$ cat config.mk
export PLATFORM = ihp-sg13g2
export DESIGN_NAME = spi_debug_bridge
export DESIGN_NICKNAME = d
export VERILOG_FILES = /design/src/rtl/spi_debug_pkg.sv /design/src/rtl/spi_probe_mux.sv /design/src/rtl/spi_debug_bridge.sv
export SDC_FILE = /design/constraint.sdc
export NUM_CORES = 1
export LEC_CHECK = 0
export ABC_AREA = 1
export CORE_ASPECT_RATIO = 1.4
export CORE_MARGIN = 17
export CORE_UTILIZATION = 40
export DETAILED_ROUTE_END_ITERATION = 7
export DONT_BUFFER_PORTS = 1
export HOLD_SLACK_MARGIN = 0.12
export SETUP_SLACK_MARGIN = 0.2
export SYNTH_ARGS = -nofsm -noshare
export SYNTH_HDL_FRONTEND = slang
export SYNTH_SLANG_ARGS = --single-unit
$ cat constraint.sdc
create_clock -name i_clk -period 1.25 [get_ports i_clk]
set_clock_uncertainty 0.1 [all_clocks]
set_input_delay 0.25 -clock i_clk [delete_from_list [all_inputs] [get_ports i_clk]]
set_output_delay 0.25 -clock i_clk [all_outputs]
set_load 0.02 [all_outputs]
$ cat src/rtl/spi_debug_pkg.sv
`default_nettype none
// ============================================================================
//  Module      : spi_debug_pkg
//  Description : Shared definitions for the SPI debug bridge: command opcodes,
//                FSM state encoding, readback source encoding and the bit
//                positions of the sticky error flags.
//  Revision    : 1.0 - initial release
// ============================================================================
package spi_debug_pkg;

    // Bridge FSM states
    typedef enum logic [1:0] {
        ST_IDLE     = 2'd0,
        ST_WR       = 2'd1,
        ST_RD_ISSUE = 2'd2,
        ST_RD_WAIT  = 2'd3
    } state_t;

    // Readback source driving o_spi_data
    typedef enum logic [1:0] {
        SRC_CH   = 2'd0,
        SRC_MEM  = 2'd1,
        SRC_NONE = 2'd2
    } src_t;

    // Command opcodes (top nibble of the command word); 8..15 are illegal
    localparam logic [3:0] c_op_nop      = 4'd0;
    localparam logic [3:0] c_op_set_addr = 4'd1;
    localparam logic [3:0] c_op_wr_lo    = 4'd2;
    localparam logic [3:0] c_op_wr_hi    = 4'd3;
    localparam logic [3:0] c_op_commit   = 4'd4;
    localparam logic [3:0] c_op_rd_mem   = 4'd5;
    localparam logic [3:0] c_op_sel_ch   = 4'd6;
    localparam logic [3:0] c_op_clr_err  = 4'd7;

    // Sticky error bit indices
    localparam int c_err_illegal = 0;
    localparam int c_err_wr_idle = 1;
    localparam int c_err_overrun = 2;

endpackage
`default_nettype wire

$ cat src/rtl/spi_probe_mux.sv
`default_nettype none
// ============================================================================
//  Module      : spi_probe_mux
//  Description : Registered readback selector. Picks one of N_CH probe
//                channels, the memory read buffer, or zero, and registers it.
//                A channel index at or beyond N_CH reads as zero.
//  Ports       : i_clk, i_rst   - clock, synchronous active-high reset
//                i_src          - source select (spi_debug_pkg::src_t encoding)
//                i_ch           - probe channel index
//                i_probe        - flat probe bus, channel k at [k*NB_BITS +: NB_BITS]
//                i_mem          - memory readback value
//                o_data         - registered selected value
//  Revision    : 1.0 - initial release
// ============================================================================
module spi_probe_mux
    import spi_debug_pkg::*;
#(
    parameter int NB_BITS = 32,
    parameter int N_CH    = 4
) (
    input  logic                      i_clk,
    input  logic                      i_rst,
    input  logic [1:0]                i_src,
    input  logic [3:0]                i_ch,
    input  logic [N_CH*NB_BITS-1:0]   i_probe,
    input  logic [NB_BITS-1:0]        i_mem,
    output logic [NB_BITS-1:0]        o_data
);

    logic [NB_BITS-1:0] w_ch_data [N_CH];
    logic [NB_BITS-1:0] w_sel;
    logic [NB_BITS-1:0] r_data;

    for (genvar k = 0; k < N_CH; k++) begin : g_unpack
        assign w_ch_data[k] = i_probe[k*NB_BITS +: NB_BITS];
    end

    // Indices with no matching channel fall through to the zero default
    always_comb begin
        w_sel = '0;
        if (i_src == SRC_MEM) begin
            w_sel = i_mem;
        end else if (i_src == SRC_CH) begin
            for (int k = 0; k < N_CH; k++) begin
                if (i_ch == 4'(k)) begin
                    w_sel = w_ch_data[k];
                end
            end
        end
    end

    always_ff @(posedge i_clk) begin
        if (i_rst) begin
            r_data <= '0;
        end else begin
            r_data <= w_sel;
        end
    end

    assign o_data = r_data;

endmodule
`default_nettype wire

$ cat src/rtl/spi_debug_bridge.sv
`default_nettype none
// ============================================================================
//  Module      : spi_debug_bridge
//  Description : Command-driven bridge between the SPI slave and the
//                instruction RAM port, with a readback mux over N_CH debug
//                probe channels and sticky error reporting.
//  Ports       : i_clk, i_rst     - clock, synchronous active-high reset
//                i_spi_cmd/valid  - command word and its one-cycle strobe
//                i_in_use         - debug mode active (gates RAM writes)
//                i_probe          - flat probe bus
//                i_ram_rdata      - RAM read data (1 cycle after o_ram_en)
//                o_ram_addr/wdata/we/en - RAM port
//                o_spi_data       - registered readback to SPI slave
//                o_busy           - FSM not idle
//                o_err            - sticky errors {overrun, wr_idle, illegal}
//  Config      : SPI_BRIDGE_AUTOINC_EN - when defined, the address advances by
//                one (wrapping) on leaving WR and RD_WAIT.
//  Revision    : 1.0 - initial release
// ============================================================================
module spi_debug_bridge
    import spi_debug_pkg::*;
#(
    parameter int NB_BITS   = 32,
    parameter int RAM_DEPTH = 10,
    parameter int N_CH      = 4
) (
    input  logic                      i_clk,
    input  logic                      i_rst,
    input  logic [NB_BITS-1:0]        i_spi_cmd,
    input  logic                      i_spi_valid,
    input  logic                      i_in_use,
    input  logic [N_CH*NB_BITS-1:0]   i_probe,
    input  logic [NB_BITS-1:0]        i_ram_rdata,
    output logic [RAM_DEPTH-1:0]      o_ram_addr,
    output logic [NB_BITS-1:0]        o_ram_wdata,
    output logic                      o_ram_we,
    output logic                      o_ram_en,
    output logic [NB_BITS-1:0]        o_spi_data,
    output logic                      o_busy,
    output logic [2:0]                o_err
);

    localparam logic [4:0]           c_n_ch     = 5'(N_CH);
    localparam logic [RAM_DEPTH-1:0] c_addr_one = {{(RAM_DEPTH-1){1'b0}}, 1'b1};

    state_t               r_state, w_state_nxt;
    src_t                 r_src, w_src_nxt;
    logic [3:0]           r_ch, w_ch_nxt;
    logic [RAM_DEPTH-1:0] r_addr, w_addr_nxt;
    logic [NB_BITS-1:0]   r_wdata, w_wdata_nxt;
    logic [NB_BITS-1:0]   r_rd_buf, w_rd_buf_nxt;
    logic [2:0]           r_err, w_err_set;
    logic                 w_err_clr;
    logic                 w_ram_we, w_ram_en;

    logic [3:0]           w_opcode;
    logic [3:0]           w_cmd_ch;
    logic                 w_unused;

    assign w_opcode = i_spi_cmd[NB_BITS-1:NB_BITS-4];
    assign w_cmd_ch = i_spi_cmd[3:0];
    // Payload bits between the used fields are don't-care
    assign w_unused = ^i_spi_cmd;

    always_ff @(posedge i_clk) begin
        if (i_rst) begin
            r_state <= ST_IDLE;
        end else begin
            r_state <= w_state_nxt;
        end
    end

    always_comb begin
        w_state_nxt  = r_state;
        w_src_nxt    = r_src;
        w_ch_nxt     = r_ch;
        w_addr_nxt   = r_addr;
        w_wdata_nxt  = r_wdata;
        w_rd_buf_nxt = r_rd_buf;
        w_err_set    = '0;
        w_err_clr    = 1'b0;
        w_ram_we     = 1'b0;
        w_ram_en     = 1'b0;

        case (r_state)
            ST_IDLE: begin
                if (i_spi_valid) begin
                    case (w_opcode)
                        c_op_nop:      ;
                        c_op_set_addr: w_addr_nxt = i_spi_cmd[RAM_DEPTH-1:0];
                        c_op_wr_lo:    w_wdata_nxt[15:0] = i_spi_cmd[15:0];
                        c_op_wr_hi:    w_wdata_nxt[NB_BITS-1:16] = i_spi_cmd[NB_BITS-17:0];
                        c_op_commit: begin
                            if (i_in_use) begin
                                w_state_nxt = ST_WR;
                            end else begin
                                w_err_set[c_err_wr_idle] = 1'b1;
                            end
                        end
                        c_op_rd_mem:   w_state_nxt = ST_RD_ISSUE;
                        c_op_sel_ch: begin
                            if ({1'b0, w_cmd_ch} >= c_n_ch) begin
                                w_err_set[c_err_illegal] = 1'b1;
                                w_src_nxt = SRC_NONE;
                            end else begin
                                w_src_nxt = SRC_CH;
                                w_ch_nxt  = w_cmd_ch;
                            end
                        end
                        c_op_clr_err:  w_err_clr = 1'b1;
                        default:       w_err_set[c_err_illegal] = 1'b1;
                    endcase
                end
            end
            ST_WR: begin
                // Debug mode may drop during the write cycle; the write is
                // then squashed and flagged.
                w_ram_we = i_in_use;
                if (!i_in_use) begin
                    w_err_set[c_err_wr_idle] = 1'b1;
                end
                w_state_nxt = ST_IDLE;
`ifdef SPI_BRIDGE_AUTOINC_EN
                w_addr_nxt = r_addr + c_addr_one;
`endif
            end
            ST_RD_ISSUE: begin
                w_ram_en    = 1'b1;
                w_state_nxt = ST_RD_WAIT;
            end
            ST_RD_WAIT: begin
                w_rd_buf_nxt = i_ram_rdata;
                w_src_nxt    = SRC_MEM;
                w_state_nxt  = ST_IDLE;
`ifdef SPI_BRIDGE_AUTOINC_EN
                w_addr_nxt = r_addr + c_addr_one;
`endif
            end
            default: w_state_nxt = ST_IDLE;
        endcase

        // Strobes arriving while busy are dropped and flagged
        if (i_spi_valid && (r_state != ST_IDLE)) begin
            w_err_set[c_err_overrun] = 1'b1;
        end
    end

    always_ff @(posedge i_clk) begin
        if (i_rst) begin
            r_src    <= SRC_CH;
            r_ch     <= '0;
            r_addr   <= '0;
            r_wdata  <= '0;
            r_rd_buf <= '0;
            r_err    <= '0;
        end else begin
            r_src    <= w_src_nxt;
            r_ch     <= w_ch_nxt;
            r_addr   <= w_addr_nxt;
            r_wdata  <= w_wdata_nxt;
            r_rd_buf <= w_rd_buf_nxt;
            r_err    <= w_err_clr ? 3'b000 : (r_err | w_err_set);
        end
    end

    // The mux is fed next-cycle selection so a new source (and the RAM data
    // captured in RD_WAIT) reaches o_spi_data on the same edge it is latched.
    spi_probe_mux #(
        .NB_BITS (NB_BITS),
        .N_CH    (N_CH)
    ) u_probe_mux (
        .i_clk   (i_clk),
        .i_rst   (i_rst),
        .i_src   (w_src_nxt),
        .i_ch    (w_ch_nxt),
        .i_probe (i_probe),
        .i_mem   (w_rd_buf_nxt),
        .o_data  (o_spi_data)
    );

    assign o_ram_addr  = r_addr;
    assign o_ram_wdata = r_wdata;
    assign o_ram_we    = w_ram_we;
    assign o_ram_en    = w_ram_en;
    assign o_busy      = (r_state != ST_IDLE);
    assign o_err       = r_err;

endmodule
`default_nettype wire

# Word-level counts from Yosys, hierarchy flattened
# Cells that the tools add are included.
# W data, S select, Z words.
# classes
order_cmp,1
eq_ne,17
muxes,32
bitwise_logic,1
n_reduce_logical,13
# ops
cell,n
$mux W32,7
$eq A4 B2 Y1 const B,4
$eq A4 B3 Y1 const B,4
$mux W4,4
$mux W2,6
$reduce_and A3 Y1,4
$mux W1,10
$eq A4 B1 Y1 const B,2
$logic_not A4 Y1,2
$pmux W2 S2,2
$reduce_or A7 Y1,1
$pmux W2 S3,1
$eq A2 B1 Y1 const B,2
$eq A2 B2 Y1 const B,2
$ge A4 B3 Y1 const B,1
$logic_not A2 Y1,2
$pmux W1 S2,2
$reduce_or A2 Y1,2
$ne A3 B1 Y1 const B,1
$ne A3 B3 Y1 const B,1
$or A3 B3 Y3,1
$ne A2 B2 Y1 const B,1
$reduce_bool A2 Y1,1
$logic_and A1 B1 Y1,1
# word_totals
ff_bits,117
in_bits,196
elab_cells,73

# Longest topological paths before layout
# Gate-level depths: netlist (run 1).
# logic_depth
depth_word,12
ltp_mapped,15
ltp_nobuf,12

# By module
# A second synthesis (run 1) with hierarchy kept.
# unflattened
hier_cells,927
area_unflattened_um2,13539.1
# by_module_without_submodules
module,instances,cells_per_inst,area_each_um2,seq_area_each_um2
spi_debug_bridge,1,486,7402.8,4164.0
spi_probe_mux,1,441,6136.3,1567.6

# Least setup slack after synthesis (run 1)
# OpenSTA, ideal clock, no wires.
# synth_timing
kind,register -> register
startpoint,reg r_state[0]
endpoint,"reg u_probe_mux.r_data[11], in the netlist u_probe_mux.o_data[11]"
arrival_time_ns,1.183
required_ns,1.033
setup_slack_ns,-0.150
path_stages_with_launch,14
n_path_buf,4
path_cell_list,dfrbpq_1 -> buf_16 -> nor3_2 -> nand3_1 -> buf_4 -> o21ai_1 -> nand2_2 -> buf_8 -> buf_16 -> nor3_2 -> nor2_2 -> nand2_2 -> nand2_2 -> nand2_2
# synth_between
elab_chain_cells,9
word_cells_on_any_way,17
classes_between,5 x eq/ne; 9 x mux; 3 x reduce/logical
# synth_lines
element,line,rtl
"start, declared",spi_debug_bridge.sv:46,"state_t r_state, w_state_nxt;"
"start signal, assigned",spi_debug_bridge.sv:69,r_state <= w_state_nxt;
$logic_not A2 Y1,spi_debug_bridge.sv:85,case (r_state)
$mux W4,spi_debug_bridge.sv:85,
$logic_not A4 Y1,spi_probe_mux.sv:45,if (i_ch == 4'(k)) begin
$mux W32 (4 in a row),spi_probe_mux.sv:45,
$mux W32,spi_probe_mux.sv:43,end else if (i_src == SRC_CH) begin
$mux W32 *,spi_probe_mux.sv:41,if (i_src == SRC_MEM) begin
"end signal, assigned",spi_probe_mux.sv:56,r_data <= w_sel;
"end, declared",spi_probe_mux.sv:32,logic [NB_BITS-1:0] r_data;
# Every way passes the cells marked *; elsewhere a longest branch is shown, timed or not.
# A chain may end at the register's enable or synchronous reset.

# Worst setup path in the final report (run 1)
# layout_timing
startpoint,reg r_state[1]
endpoint,"reg r_addr[8], in the netlist o_ram_addr[8]"
# layout_between
elab_chain_cells,2
# layout_lines
element,line,rtl
$logic_not A2 Y1,spi_debug_bridge.sv:85,
$reduce_and A3 Y1 (no line),--,
"end signal, assigned",spi_debug_bridge.sv:159,r_addr <= w_addr_nxt;
"end, declared",spi_debug_bridge.sv:49,"logic [RAM_DEPTH-1:0] r_addr, w_addr_nxt;"
# Every way passes these cells.

==> results of run 1 <==
cell families (layout without fill, tap and decap cells):
| family | after synthesis | count (layout) | share of synthesized area |
|---|---|---|---|
| flops | 117 | 117 | 0.404 |
| compound gates | 103 | 103 | 0.0658 |
| buf+inv | 255 | 494 | 0.175 |
| other cells | 1 | 117 | 0.000511 |
| simple gates | 456 | 456 | 0.355 |
stage by stage:
| stage | instances | hold slack (ns) | area, um^2 | utilization | setup slack (ns) |
|---|---|---|---|---|---|
| finish | 1287 | -0.148 | 20600 | 0.591 | -0.271 |
| global placement | 1126 | 0.182 | 15600 | 0.449 | -0.364 |
| detailed placement | 1126 | 0.177 | 15600 | 0.449 | -0.366 |
| floorplan | 1048 | 0.165 | 15100 | - | -0.139 |
| global route | 1287 | -0.156 | 20600 | 0.591 | -0.349 |
| CTS | 1266 | -0.158 | 19600 | 0.562 | -0.228 |
power groups by stage:
stage                     Clock, mW  Sequential [mW]  Combinational (mW)
after floorplan                   0             5.30               0.411
after global placement            0             5.34               0.498
after detailed placement          0             5.34               0.503
after CTS                      5.40             5.30               0.666
after global routing           5.62             5.31               0.797
final                          5.36             5.30               0.733
sequential cells by signal, summed over array words and instances (netlist names):
name	flops
o_ram_wdata	32
r_rd_buf	32
u_probe_mux.o_data	32
o_ram_addr	10
r_ch	4
o_err	3
r_src	2
r_state	2
layout make-up:
cell class / instances / share of cell area
Tie cell: 117 / 0.0412
Timing Repair Buffer: 245 / 0.237
Clock inverter: 11 / 0.00291
Clock buffer: 49 / 0.0731
Sequential cell: 117 / 0.279
Inverter: 189 / 0.0516
Multi-Input combinational cell: 559 / 0.316
timing repair:
item	CTS	global route
hold buffers	55	2
pin swaps	38	53
setup buffers	25	20
hold endpoints to repair	115	77
resized for setup	178	80
endpoints found under the setup margin	115	118
critical path, cell delays in order, from the launching register on:
cell,delay (ns)
dfrbpq_2,0.20
nor3_2,0.11
buf_1,0.09
buf_1,0.07
buf_1,0.06
buf_1,0.06
buf_2,0.08
nand2_2,0.06
nor2b_2,0.07
buf_1,0.09
nand2_2,0.06
buf_8,0.11
buf_8,0.08
o21ai_1,0.11
a21oi_1,0.05
placed cells by master, fill, tap and decap left out, types with 8 or more instances in the layout:
cell	count
inv_1	194
tiehi	117
dfrbpq_1	114
nand3_1	8
o21ai_1	51
nand2_1	39
a21oi_2	8
nor2_1	36
buf_16	57
nor3_2	155
buf_1	59
buf_2	24
buf_4	8
buf_8	90
dlygate4sd3_1	56
nand2_2	106
nor2_2	96
a21oi_1	44
final timing paths:
kind / slack [ns] / end / start
max: -0.27 / o_ram_addr[8]$_SDFFE_PP0P_ / r_state[1]$_SDFFE_PP0P_
min: -0.15 / r_rd_buf[12]$_SDFF_PP0_ / i_rst
max reg2reg: -0.27 / o_ram_addr[8]$_SDFFE_PP0P_ / r_state[1]$_SDFFE_PP0P_
min reg2reg: 0.18 / r_ch[3]$_SDFF_PP0_ / r_ch[3]$_SDFF_PP0_
per-layer routing:
metal | vias up | wire length (um)
Metal1 | 3563 | -
Metal4 | 2 | 1010
Metal3 | 151 | 15300
Metal5 | - | 36
Metal2 | 3018 | 19300
==> key figures, run 1 <==
Run status
  • Status: finished with violations
  • Violated checks: negative hold slack, max-fanout violations, negative setup slack

Power
  • Clock power frac: 0.470
  • Pwr Total: 11.4 mW
  • Reg power frac: 0.465
  • PD cells: 553 nW/um^2
  • Sw Share: 0.177
  • Logic pwr share: 0.064
  • VDD IR-drop max: 17.2 mV
  • Sw Pwr: 2.02 mW
  • Cell-internal power: 9.37 mW
  • Leakage: 1100 nW

Clock network
  • CTS Buf Count: 49
  • H-tree level count: 5
  • Worst-skew pair later-pin latency: 0.37 ns
  • Clk buf depth: 3
  • Clk root buf: buf_8
  • Reg clk slew, reported paths: 0.02 ns
  • CTS tree: built
  • CTS sink count: 117

Synth
  • Most frequent cell after synthesis: inv_1
  • Top-area cell type share of the netlist area: 0.404
  • Most area-consuming cells after synthesis: dfrbpq_1 40%, nor3_2 14%, nand2_2 7.6%, inv_1 7.2%, buf_16 6.1%
  • Synth warnings: 1
  • Area of the mapped netlist: 14200 um^2
  • Post-synth top flop: dfrbpq_1
  • Post-synthesis register bit count: 117
  • Avg Cell Area, Syn: 15.2 um^2
  • List of most frequent post-synthesis cells: 188 x inv_1, 121 x nor3_2, 117 x dfrbpq_1
  • Synth Instances: 932
  • Yosys cell types: 22
  • Post-synth top area cell: dfrbpq_1
  • Sequential cell area fraction in the yosys report: 0.404

Placed design
  • Post-DP HPWL: 25.5 mm
  • RD Place Congestion: 0.603
  • IO Port Bufs: 0

Timing
  • Hold_ws: -0.148 ns
  • Highest Clock Rate: 657 MHz
  • Final Hold Viols: 61
  • Max-fanout violation count: 1
  • Max-Slew Margin vs Limit: 0.931
  • Clock period minus worst slack: 1.52 ns
  • Final setup viols: 80
  • Slew Viols, Final: 0
  • Worst setup margin: -0.271 ns
  • RSZ-0062 raised after global routing: true
  • Measured slew at the worst slew-check pin: 0.173 ns
  • Tcrit/Tclk final: 1.22
  • Setup_tns: -15.89 ns

Cells and area
  • Fraction of layout cells with a size suffix above 1: 0.433
  • Area delta synth->final: 45.1%
  • Nets@finish: 1474
  • Ant. Diodes: 0
  • Multi-input gate area: 6500 um^2
  • FILL cells: 1752
  • FF+latch area: 5740 um^2

Worst setup path
  • R2R depth: 14
  • Critical Path RT: 1.40 ns
  • Worst Setup Path Type: flip-flop to flip-flop
  • Critical Path Start Type: flip-flop
  • Worst-path fanout max: 7
  • Nature of the critical path endpoint: flip-flop
  • CP arrival: 1.67 ns

Route
  • Via density per instance: 5.23
  • Residual DRC: 0
  • Initial DRC Count: 332
  • Drt wl/cell: 27.7 um
  • Via count: 6734
  • First-pass DRT Iterations: 4
  • Final antenna-violating net count: 0
  • Total routed wirelength: 35.7 mm

Global routing
  • Metal3 Usage GRT: 0.142
  • Largest net degree at the start of global routing: 35
  • Gr busiest metal: Metal2
  • Vias in the first global route: 6930
  • Total GRT Usage: 0.0906
  • Routing usage on Metal4: 0.000878
  • Metal2 Resource Use GR: 0.228
  • GR Overflow Total: 0
  • First-pass GRT wire length: 50.6 mm
  • Initial antenna violation count: 0

Floorplan
  • Initial Util: 0.407
  • Die X: 193 um
  • Tap cells: 0
  • Cell Rows: 58
  • Die area: 49600 um^2
  • Core box area: 34800 um^2
  • IO Pins: 276
  • Die height: 257 um

Worst hold path
  • Worst Hold Class: input port to flip-flop
  • Hold depth: 1

Run
  • Max_cap viols: 0
(Power assumes the default switching activity.)
==> inputs of run 2 (changes only) <==
- ABC_CLOCK_PERIOD_IN_PS: default -> 1250
- BUFFER_PORTS_ARGS: default -> -buffer_cell sg13g2_buf_2
- DONT_BUFFER_PORTS: 1 -> default
- PLACE_DENSITY: default -> 0.79
==> run 2 against run 1 <==
The run ends with max-fanout violations, negative setup slack unresolved; total power rose by 5.6%; sequential power fell by 0.8%; wire length increased by 34%; clock power rose by 1%; non-clock buffer count up 319; final area increased by 17%; sequential share of layout area down 3.8 points; final cell count grew 25%; utilization is 10 points higher; critical path depth is the same; global-route usage up 2.3 points; critical path type unchanged.
==> key figures, run 2 (same netlist as run 1, synthesis figures left out) <==
Floorplan
  • Die area: 49600 um^2 (unchanged)
  • Initial Util: 0.407 (unchanged)
  • Cell Rows: 58 (unchanged)
  • Die X: 193 um (unchanged)
  • Core box area: 34800 um^2 (unchanged)
  • Die height: 257 um (unchanged)
  • IO Pins: 276 (unchanged)
  • Tap cells: 0 (unchanged)

Cells and area
  • Multi-input gate area: 6470 um^2 (was 6500 um^2)
  • Nets@finish: 1793 (was 1474)
  • Area delta synth->final: 70.3% (was 45.1%)
  • Commonest non-fill, non-tap cell in the layout: buf_2 (was inv_1)
  • Non-Filler Instances: 1606 (was 1287)
  • Most frequent cells in the layout: 232 x buf_2, 194 x inv_1, 156 x buf_8 (was 194 x inv_1, 155 x nor3_2, 117 x tiehi)
  • Ant. Diodes: 0 (unchanged)
  • Fraction of layout cells with a size suffix above 1: 0.529 (was 0.433)
  • FF+latch area: 5820 um^2 (was 5740 um^2)
  • FILL cells: 1413 (was 1752)
  • Finished layout cell area: 24200 um^2 (was 20600 um^2)

Worst setup path
  • Critical Path Start Type: flip-flop (unchanged)
  • R2R depth: 14 (unchanged)
  • Reg-to-Reg End: u_probe_mux.o_data[24]$_SDFF_PP0_ (was o_ram_addr[8]$_SDFFE_PP0P_)
  • Setup slack, reg-to-reg: -0.26 ns (was -0.27 ns)
  • Worst r2r src: r_state[1]$_SDFFE_PP0P_ (unchanged)
  • Worst-path fanout max: 8 (was 7)
  • Worst Setup Path Type: flip-flop to flip-flop (unchanged)
  • Nature of the critical path endpoint: flip-flop (unchanged)
  • CP arrival: 1.66 ns (was 1.67 ns)
  • Critical Path RT: 1.40 ns (about the same)

Clock network
  • Clk root buf: buf_8 (unchanged)
  • Clk buf depth: 3 (unchanged)
  • CTS Buf Count: 49 (unchanged)
  • Reg clk slew, reported paths: 0.03 ns (was 0.02 ns)
  • H-tree level count: 5 (unchanged)
  • Worst-skew pair later-pin latency: 0.37 ns (about the same)
  • CTS sink count: 117 (unchanged)
  • CTS tree: built (unchanged)

Timing
  • Final Hold Viols: 0 (was 61)
  • Highest Clock Rate: 660 MHz (was 657 MHz)
  • Max-Slew Margin vs Limit: 0.892 (was 0.931)
  • Tcrit/Tclk final: 1.21 (was 1.22)
  • Slew Viols, Final: 0 (unchanged)
  • Final setup viols: 39 (was 80)
  • Worst setup margin: -0.264 ns (was -0.271 ns)
  • Max-fanout violation count: 1 (unchanged)
  • Clock period minus worst slack: 1.51 ns (was 1.52 ns)
  • Measured slew at the worst slew-check pin: 0.270 ns (was 0.173 ns)
  • RSZ-0062 raised after global routing: true (unchanged)

Worst hold path
  • Hold depth: 3 (was 1)
  • Hold EP: r_ch[1]$_SDFF_PP0_ (was r_rd_buf[12]$_SDFF_PP0_)
  • Worst Hold Class: input port to flip-flop (unchanged)
  • Hold path startpoint: i_rst (unchanged)

Route
  • Via density per instance: 5.57 (was 5.23)
  • Initial DRC Count: 856 (was 332)
  • Total routed wirelength: 47.9 mm (was 35.7 mm)
  • Drt wl/cell: 29.9 um (was 27.7 um)
  • Final antenna-violating net count: 0 (unchanged)
  • Residual DRC: 0 (unchanged)
  • First-pass DRT Iterations: 5 (was 4)
  • Via count: 8938 (was 6734)

Power
  • PD cells: 498 nW/um^2 (was 553 nW/um^2)
  • VDD IR-drop max: 29.1 mV (was 17.2 mV)
  • Leakage: 980 nW (was 1100 nW)

Placed design
  • Post-DP HPWL: 28.3 mm (was 25.5 mm)
  • Post-DP Area: 18200 um^2 (was 15600 um^2)
  • RD Place Congestion: 0.609 (was 0.603)
  • Cells after DPL: 1404 (was 1126)
  • IO Port Bufs: 263 (was 0)

Run
  • Max_cap viols: 0 (unchanged)

Global routing
  • First-pass GRT wire length: 63.2 mm (was 50.6 mm)
  • Initial antenna violation count: 0 (unchanged)
  • GR Overflow Total: 0 (unchanged)
  • Vias in the first global route: 8679 (was 6930)
  • Largest net degree at the start of global routing: 17 (was 35)
  • Total GRT Usage: 0.113 (was 0.0906)

Run status
  • Status: finished with violations (unchanged)
  • Violated checks: max-fanout violations, negative setup slack (was negative hold slack, max-fanout violations, negative setup slack)
==> run 2: cell count changes in the layout (fill, tap and decap cells not counted), sizes merged <==
cell and change:
buf +274, dlygate4sd3 +45
==> run 2: worst max-delay path, cell delays in order (launching register included) <==
cell	delay, ns
dfrbpq_2	0.19
nor3_2	0.10
nand3_1	0.09
buf_4	0.11
buf_1	0.07
nand2b_1	0.04
o21ai_1	0.07
buf_8	0.12
buf_8	0.10
buf_8	0.08
nor3_2	0.12
nor2_2	0.07
nand2_2	0.04
nand2_2	0.06
nand2_2	0.04
==> run 2: area by class of cell <==
cell class,instances,area share
Timing Repair Buffer,564,0.347
Multi-Input combinational cell,559,0.268
Sequential cell,117,0.241
Clock buffer,49,0.0622
Inverter,189,0.0439
Tie cell,117,0.0351
Clock inverter,11,0.00248
==> run 2: what timing repair did <==
action / 4_1_cts / 5_1_grt
endpoints found under the setup margin: 114 / 174
resized for setup: 168 / 157
pin swaps: 60 / 39
hold buffers: 97 / 4
endpoints found under the hold margin: 107 / 2
setup buffers: 30 / 11
==> run 2: worst max-delay path by stage <==
| stage | cells past startpoint | from | endpoint |
|---|---|---|---|
| 2_1_floorplan | 13 | i_spi_valid | u_probe_mux.o_data[26]$_SDFF_PP0_ |
| 3_3_place_gp | 16 | i_spi_cmd[28] | u_probe_mux.o_data[15]$_SDFF_PP0_ |
| 3_5_place_dp | 16 | i_spi_cmd[28] | u_probe_mux.o_data[15]$_SDFF_PP0_ |
| 4_1_cts | 14 | r_state[1]$_SDFFE_PP0P_ | u_probe_mux.o_data[9]$_SDFF_PP0_ |
| 5_1_grt | 14 | r_state[1]$_SDFFE_PP0P_ | u_probe_mux.o_data[24]$_SDFF_PP0_ |
| 6_report | 14 | r_state[1]$_SDFFE_PP0P_ | u_probe_mux.o_data[24]$_SDFF_PP0_ |
==> run 2: per-stage QoR <==
| stage | power, mW | setup slack [ns] | utilization | hold WS (ns) | setup TNS (ns) |
|---|---|---|---|---|---|
| 2_1_floorplan | 5.72 | -0.139 | - | 0.165 | -3.96 |
| 3_3_place_gp | 6.13 | -0.393 | 0.521 | 0.174 | -15.27 |
| 3_5_place_dp | 6.14 | -0.405 | 0.521 | 0.177 | -16.58 |
| 4_1_cts | 11.8 | -0.221 | 0.655 | 0.0803 | -6.77 |
| 5_1_grt | 12.4 | -0.354 | 0.694 | 0.122 | -13.31 |
| 6_report | 12.0 | -0.264 | 0.694 | 0.118 | -7.25 |
==> run 2: metal layers <==
metal / vias to the layer above / wire length [um] / track usage
Metal1: 4194 / - / -
Metal2: 4229 / 25900 / 0.298
Metal3: 507 / 18000 / 0.161
Metal4: 8 / 3940 / 0.00887
Metal5: - / 39 / 0
==> run 2: where the power goes <==
part / internal [mW] / switching, mW
Clock: 3.82 / 1.61
Combinational: 0.718 / 0.624
Sequential: 5.21 / 0.0448
==> inputs of run 3 (changes only) <==
- BUFFER_PORTS_ARGS: -buffer_cell sg13g2_buf_2 -> default
- DONT_BUFFER_PORTS: default -> 1
- PLACE_DENSITY: 0.79 -> 0.69
- RECOVER_POWER: default -> 50
==> run 3 against run 2 <==
The flow finishes with violations (negative hold slack, max-fanout violations, negative setup slack); first-iteration DRC count down 16%; final cell count down 13%; combinational power down 27%; die area unchanged; final area down 8.6%; utilization down 6.0 points; critical path depth up 1; clock power about the same; hold slack worse by 0.16 ns; worst setup slack worse by 0.036 ns; flip-flop and latch count unchanged; critical path type unchanged; largest power group unchanged; highest routed layer unchanged.
==> key figures, run 3 (same netlist as run 1, synthesis figures left out) <==
Route
  • Initial DRC Count: 720 (was 856)
  • Via count: 8064 (was 8938)
  • Residual DRC: 0 (unchanged)
  • Metal3 WL: 17.1 mm (was 18.0 mm)
  • Metal4 wire length: 3.54 mm (was 3.94 mm)
  • First-pass DRT Iterations: 5 (unchanged)
  • WL Metal2: 22.6 mm (was 25.9 mm)
  • Via density per instance: 5.74 (was 5.57)
  • Final antenna-violating net count: 0 (unchanged)
  • Total routed wirelength: 43.3 mm (was 47.9 mm)
  • Drt wl/cell: 30.8 um (was 29.9 um)

Worst setup path
  • Cell Chain, Critical Path: nor2_2 > nand2_2 > nor2_2 > buf_2 > nand3_1 > nand2_2 > nand2_2 > buf_8 > buf_8 > buf_2 > nor3_2 > nor2_2 > nand2_2 > nand2_2 > nand2_2 (was nor3_2 > nand3_1 > buf_4 > buf_1 > nand2b_1 > o21ai_1 > buf_8 > buf_8 > buf_8 > nor3_2 > nor2_2 > nand2_2 > nand2_2 > nand2_2)
  • Delay-heaviest family, CP: simple AND/OR/NAND/NOR gates (unchanged)
  • Crit-path most repeated cell: nand2_2
  • Buf/Inv on CP: 4 (was 5)
  • Critical path's largest stage delay: 0.19 ns (about the same)
  • Critical Path RT: 1.41 ns (was 1.40 ns)
  • CP arrival: 1.71 ns (was 1.66 ns)
  • Nature of the critical path endpoint: flip-flop (unchanged)
  • Worst Setup Path Type: flip-flop to flip-flop (unchanged)
  • Slowest-stage cell, CP: dfrbpq_2 (unchanged)
  • Worst-path fanout max: 8 (unchanged)
  • Critical Path Start Type: flip-flop (unchanged)

Placed design
  • Cells after DPL: 1131 (was 1404)
  • Post-DP Area: 15700 um^2 (was 18200 um^2)
  • Pre-CTS setup slack: -0.368 ns (was -0.405 ns)
  • Post-DP HPWL: 25.8 mm (was 28.3 mm)
  • IO Port Bufs: 0 (was 263)
  • RD Place Congestion: 0.604 (was 0.609)

Timing
  • Highest Clock Rate: 645 MHz (was 660 MHz)
  • RSZ-0062 raised after global routing: true (unchanged)
  • Final setup viols: 84 (was 39)
  • Hold_ws: -0.0378 ns (was 0.118 ns)
  • Tcrit/Tclk final: 1.24 (was 1.21)
  • Worst setup margin: -0.300 ns (was -0.264 ns)
  • Max-Slew Margin vs Limit: 0.909 (was 0.892)
  • Max-fanout violation count: 2 (was 1)
  • Clock period minus worst slack: 1.55 ns (was 1.51 ns)
  • Measured slew at the worst slew-check pin: 0.228 ns (was 0.270 ns)
  • Slew Viols, Final: 0 (unchanged)
  • Final Hold Viols: 29 (was 0)

Cells and area
  • FILL cells: 1548 (was 1413)
  • Fraction of layout cells with a size suffix above 1: 0.388 (was 0.529)
  • Most frequent cells in the layout: 193 x inv_1, 147 x nor3_2, 146 x dlygate4sd3_1 (was 232 x buf_2, 194 x inv_1, 156 x buf_8)
  • Ant. Diodes: 0 (unchanged)
  • Finished layout cell area: 22100 um^2 (was 24200 um^2)
  • Commonest non-fill, non-tap cell in the layout: inv_1 (was buf_2)
  • Area delta synth->final: 55.6% (was 70.3%)
  • Nets@finish: 1591 (was 1793)
  • Non-Filler Instances: 1404 (was 1606)

Floorplan
  • Die height: 257 um (unchanged)
  • IO Pins: 276 (unchanged)
  • Initial Util: 0.407 (unchanged)
  • Tap cells: 0 (unchanged)
  • Die area: 49600 um^2 (unchanged)
  • Core box area: 34800 um^2 (unchanged)
  • Die X: 193 um (unchanged)
  • Cell Rows: 58 (unchanged)

Power
  • Leakage: 1060 nW (was 980 nW)
  • VDD IR-drop max: 7.65 mV (was 29.1 mV)
  • PD cells: 528 nW/um^2 (was 498 nW/um^2)

Clock network
  • Worst-skew pair later-pin latency: 0.37 ns (about the same)
  • H-tree level count: 5 (unchanged)
  • Clk buf depth: 3 (unchanged)
  • Reg clk slew, reported paths: 0.03 ns (about the same)
  • CTS tree: built (unchanged)
  • Clk root buf: buf_8 (unchanged)
  • CTS sink count: 117 (unchanged)
  • CTS Buf Count: 49 (unchanged)

Run
  • Max_cap viols: 0 (unchanged)

Run status
  • Violated checks: negative hold slack, max-fanout violations, negative setup slack (was max-fanout violations, negative setup slack)
  • Status: finished with violations (unchanged)

Global routing
  • Vias in the first global route: 7302 (was 8679)
  • First-pass GRT wire length: 53.6 mm (was 63.2 mm)
  • Initial antenna violation count: 0 (unchanged)
  • GR Overflow Total: 0 (unchanged)
  • Largest net degree at the start of global routing: 35 (was 17)
  • Total GRT Usage: 0.0965 (was 0.113)

Worst hold path
  • Worst Hold Class: input port to flip-flop (unchanged)
-- run 3: timing repair --
action,CTS,global route
pin swaps,38,49
hold buffers,62,85
setup buffers,41,25
setup endpoints to repair,114,124
endpoints found under the hold margin,115,71
gates resized for setup,134,90
-- run 3: metrics by stage --
stage               power (mW)  utilization  setup TNS (ns)
detailed placement        5.85        0.451          -13.12
global placement          5.84        0.451          -12.87
global route              12.0        0.634          -18.72
finish                    11.7        0.634          -11.67
floorplan                 5.72            -           -3.96
CTS                       11.4        0.566           -6.79
-- run 3: worst reg2reg max path, stage delays in order (launching register included) --
cell      delay (ns)
dfrbpq_2        0.19
nor2_2          0.08
nand2_2         0.07
nor2_2          0.07
buf_2           0.10
nand3_1         0.10
nand2_2         0.06
nand2_2         0.06
buf_8           0.11
buf_8           0.10
buf_2           0.09
nor3_2          0.11
nor2_2          0.07
nand2_2         0.04
nand2_2         0.06
nand2_2         0.03
-- run 3: where the power goes --
part           internal [mW]  switching, mW  total (mW)
Sequential              5.19          0.103        5.30
Combinational          0.524          0.460       0.984
Clock                   3.82           1.57        5.39
Total                   9.53           2.13        11.7
-- run 3: layout make-up --
type | instances | area, um^2 | share of cell area
clock buffer | 49 | 1500 | 0.0681
clock inverter | 11 | 59.9 | 0.00271
inverter | 189 | 1070 | 0.0483
multi-input combinational | 559 | 6400 | 0.290
sequential | 117 | 5740 | 0.260
tie | 117 | 849 | 0.0384
timing repair buffer | 362 | 6470 | 0.293
-- run 3: final timing paths --
check	cells after the start	endpoint	startpoint	slack (ns)
worst min register to register	1	r_ch[2]$_SDFF_PP0_	r_ch[2]$_SDFF_PP0_	0.19
worst max register to register	15	u_probe_mux.o_data[15]$_SDFF_PP0_	r_state[1]$_SDFFE_PP0P_	-0.30
worst max-delay path	15	u_probe_mux.o_data[15]$_SDFF_PP0_	r_state[1]$_SDFFE_PP0P_	-0.30
worst min-delay path	2	r_rd_buf[19]$_SDFF_PP0_	i_rst	-0.04
-- run 3: routing by layer --
metal	vias to the layer above	part of all wire	track usage
Metal3	483	0.40	0.147
Metal4	7	0.082	0.00263
Metal1	3791	-	-
Metal2	3783	0.52	0.246
Metal5	-	0.00060	0
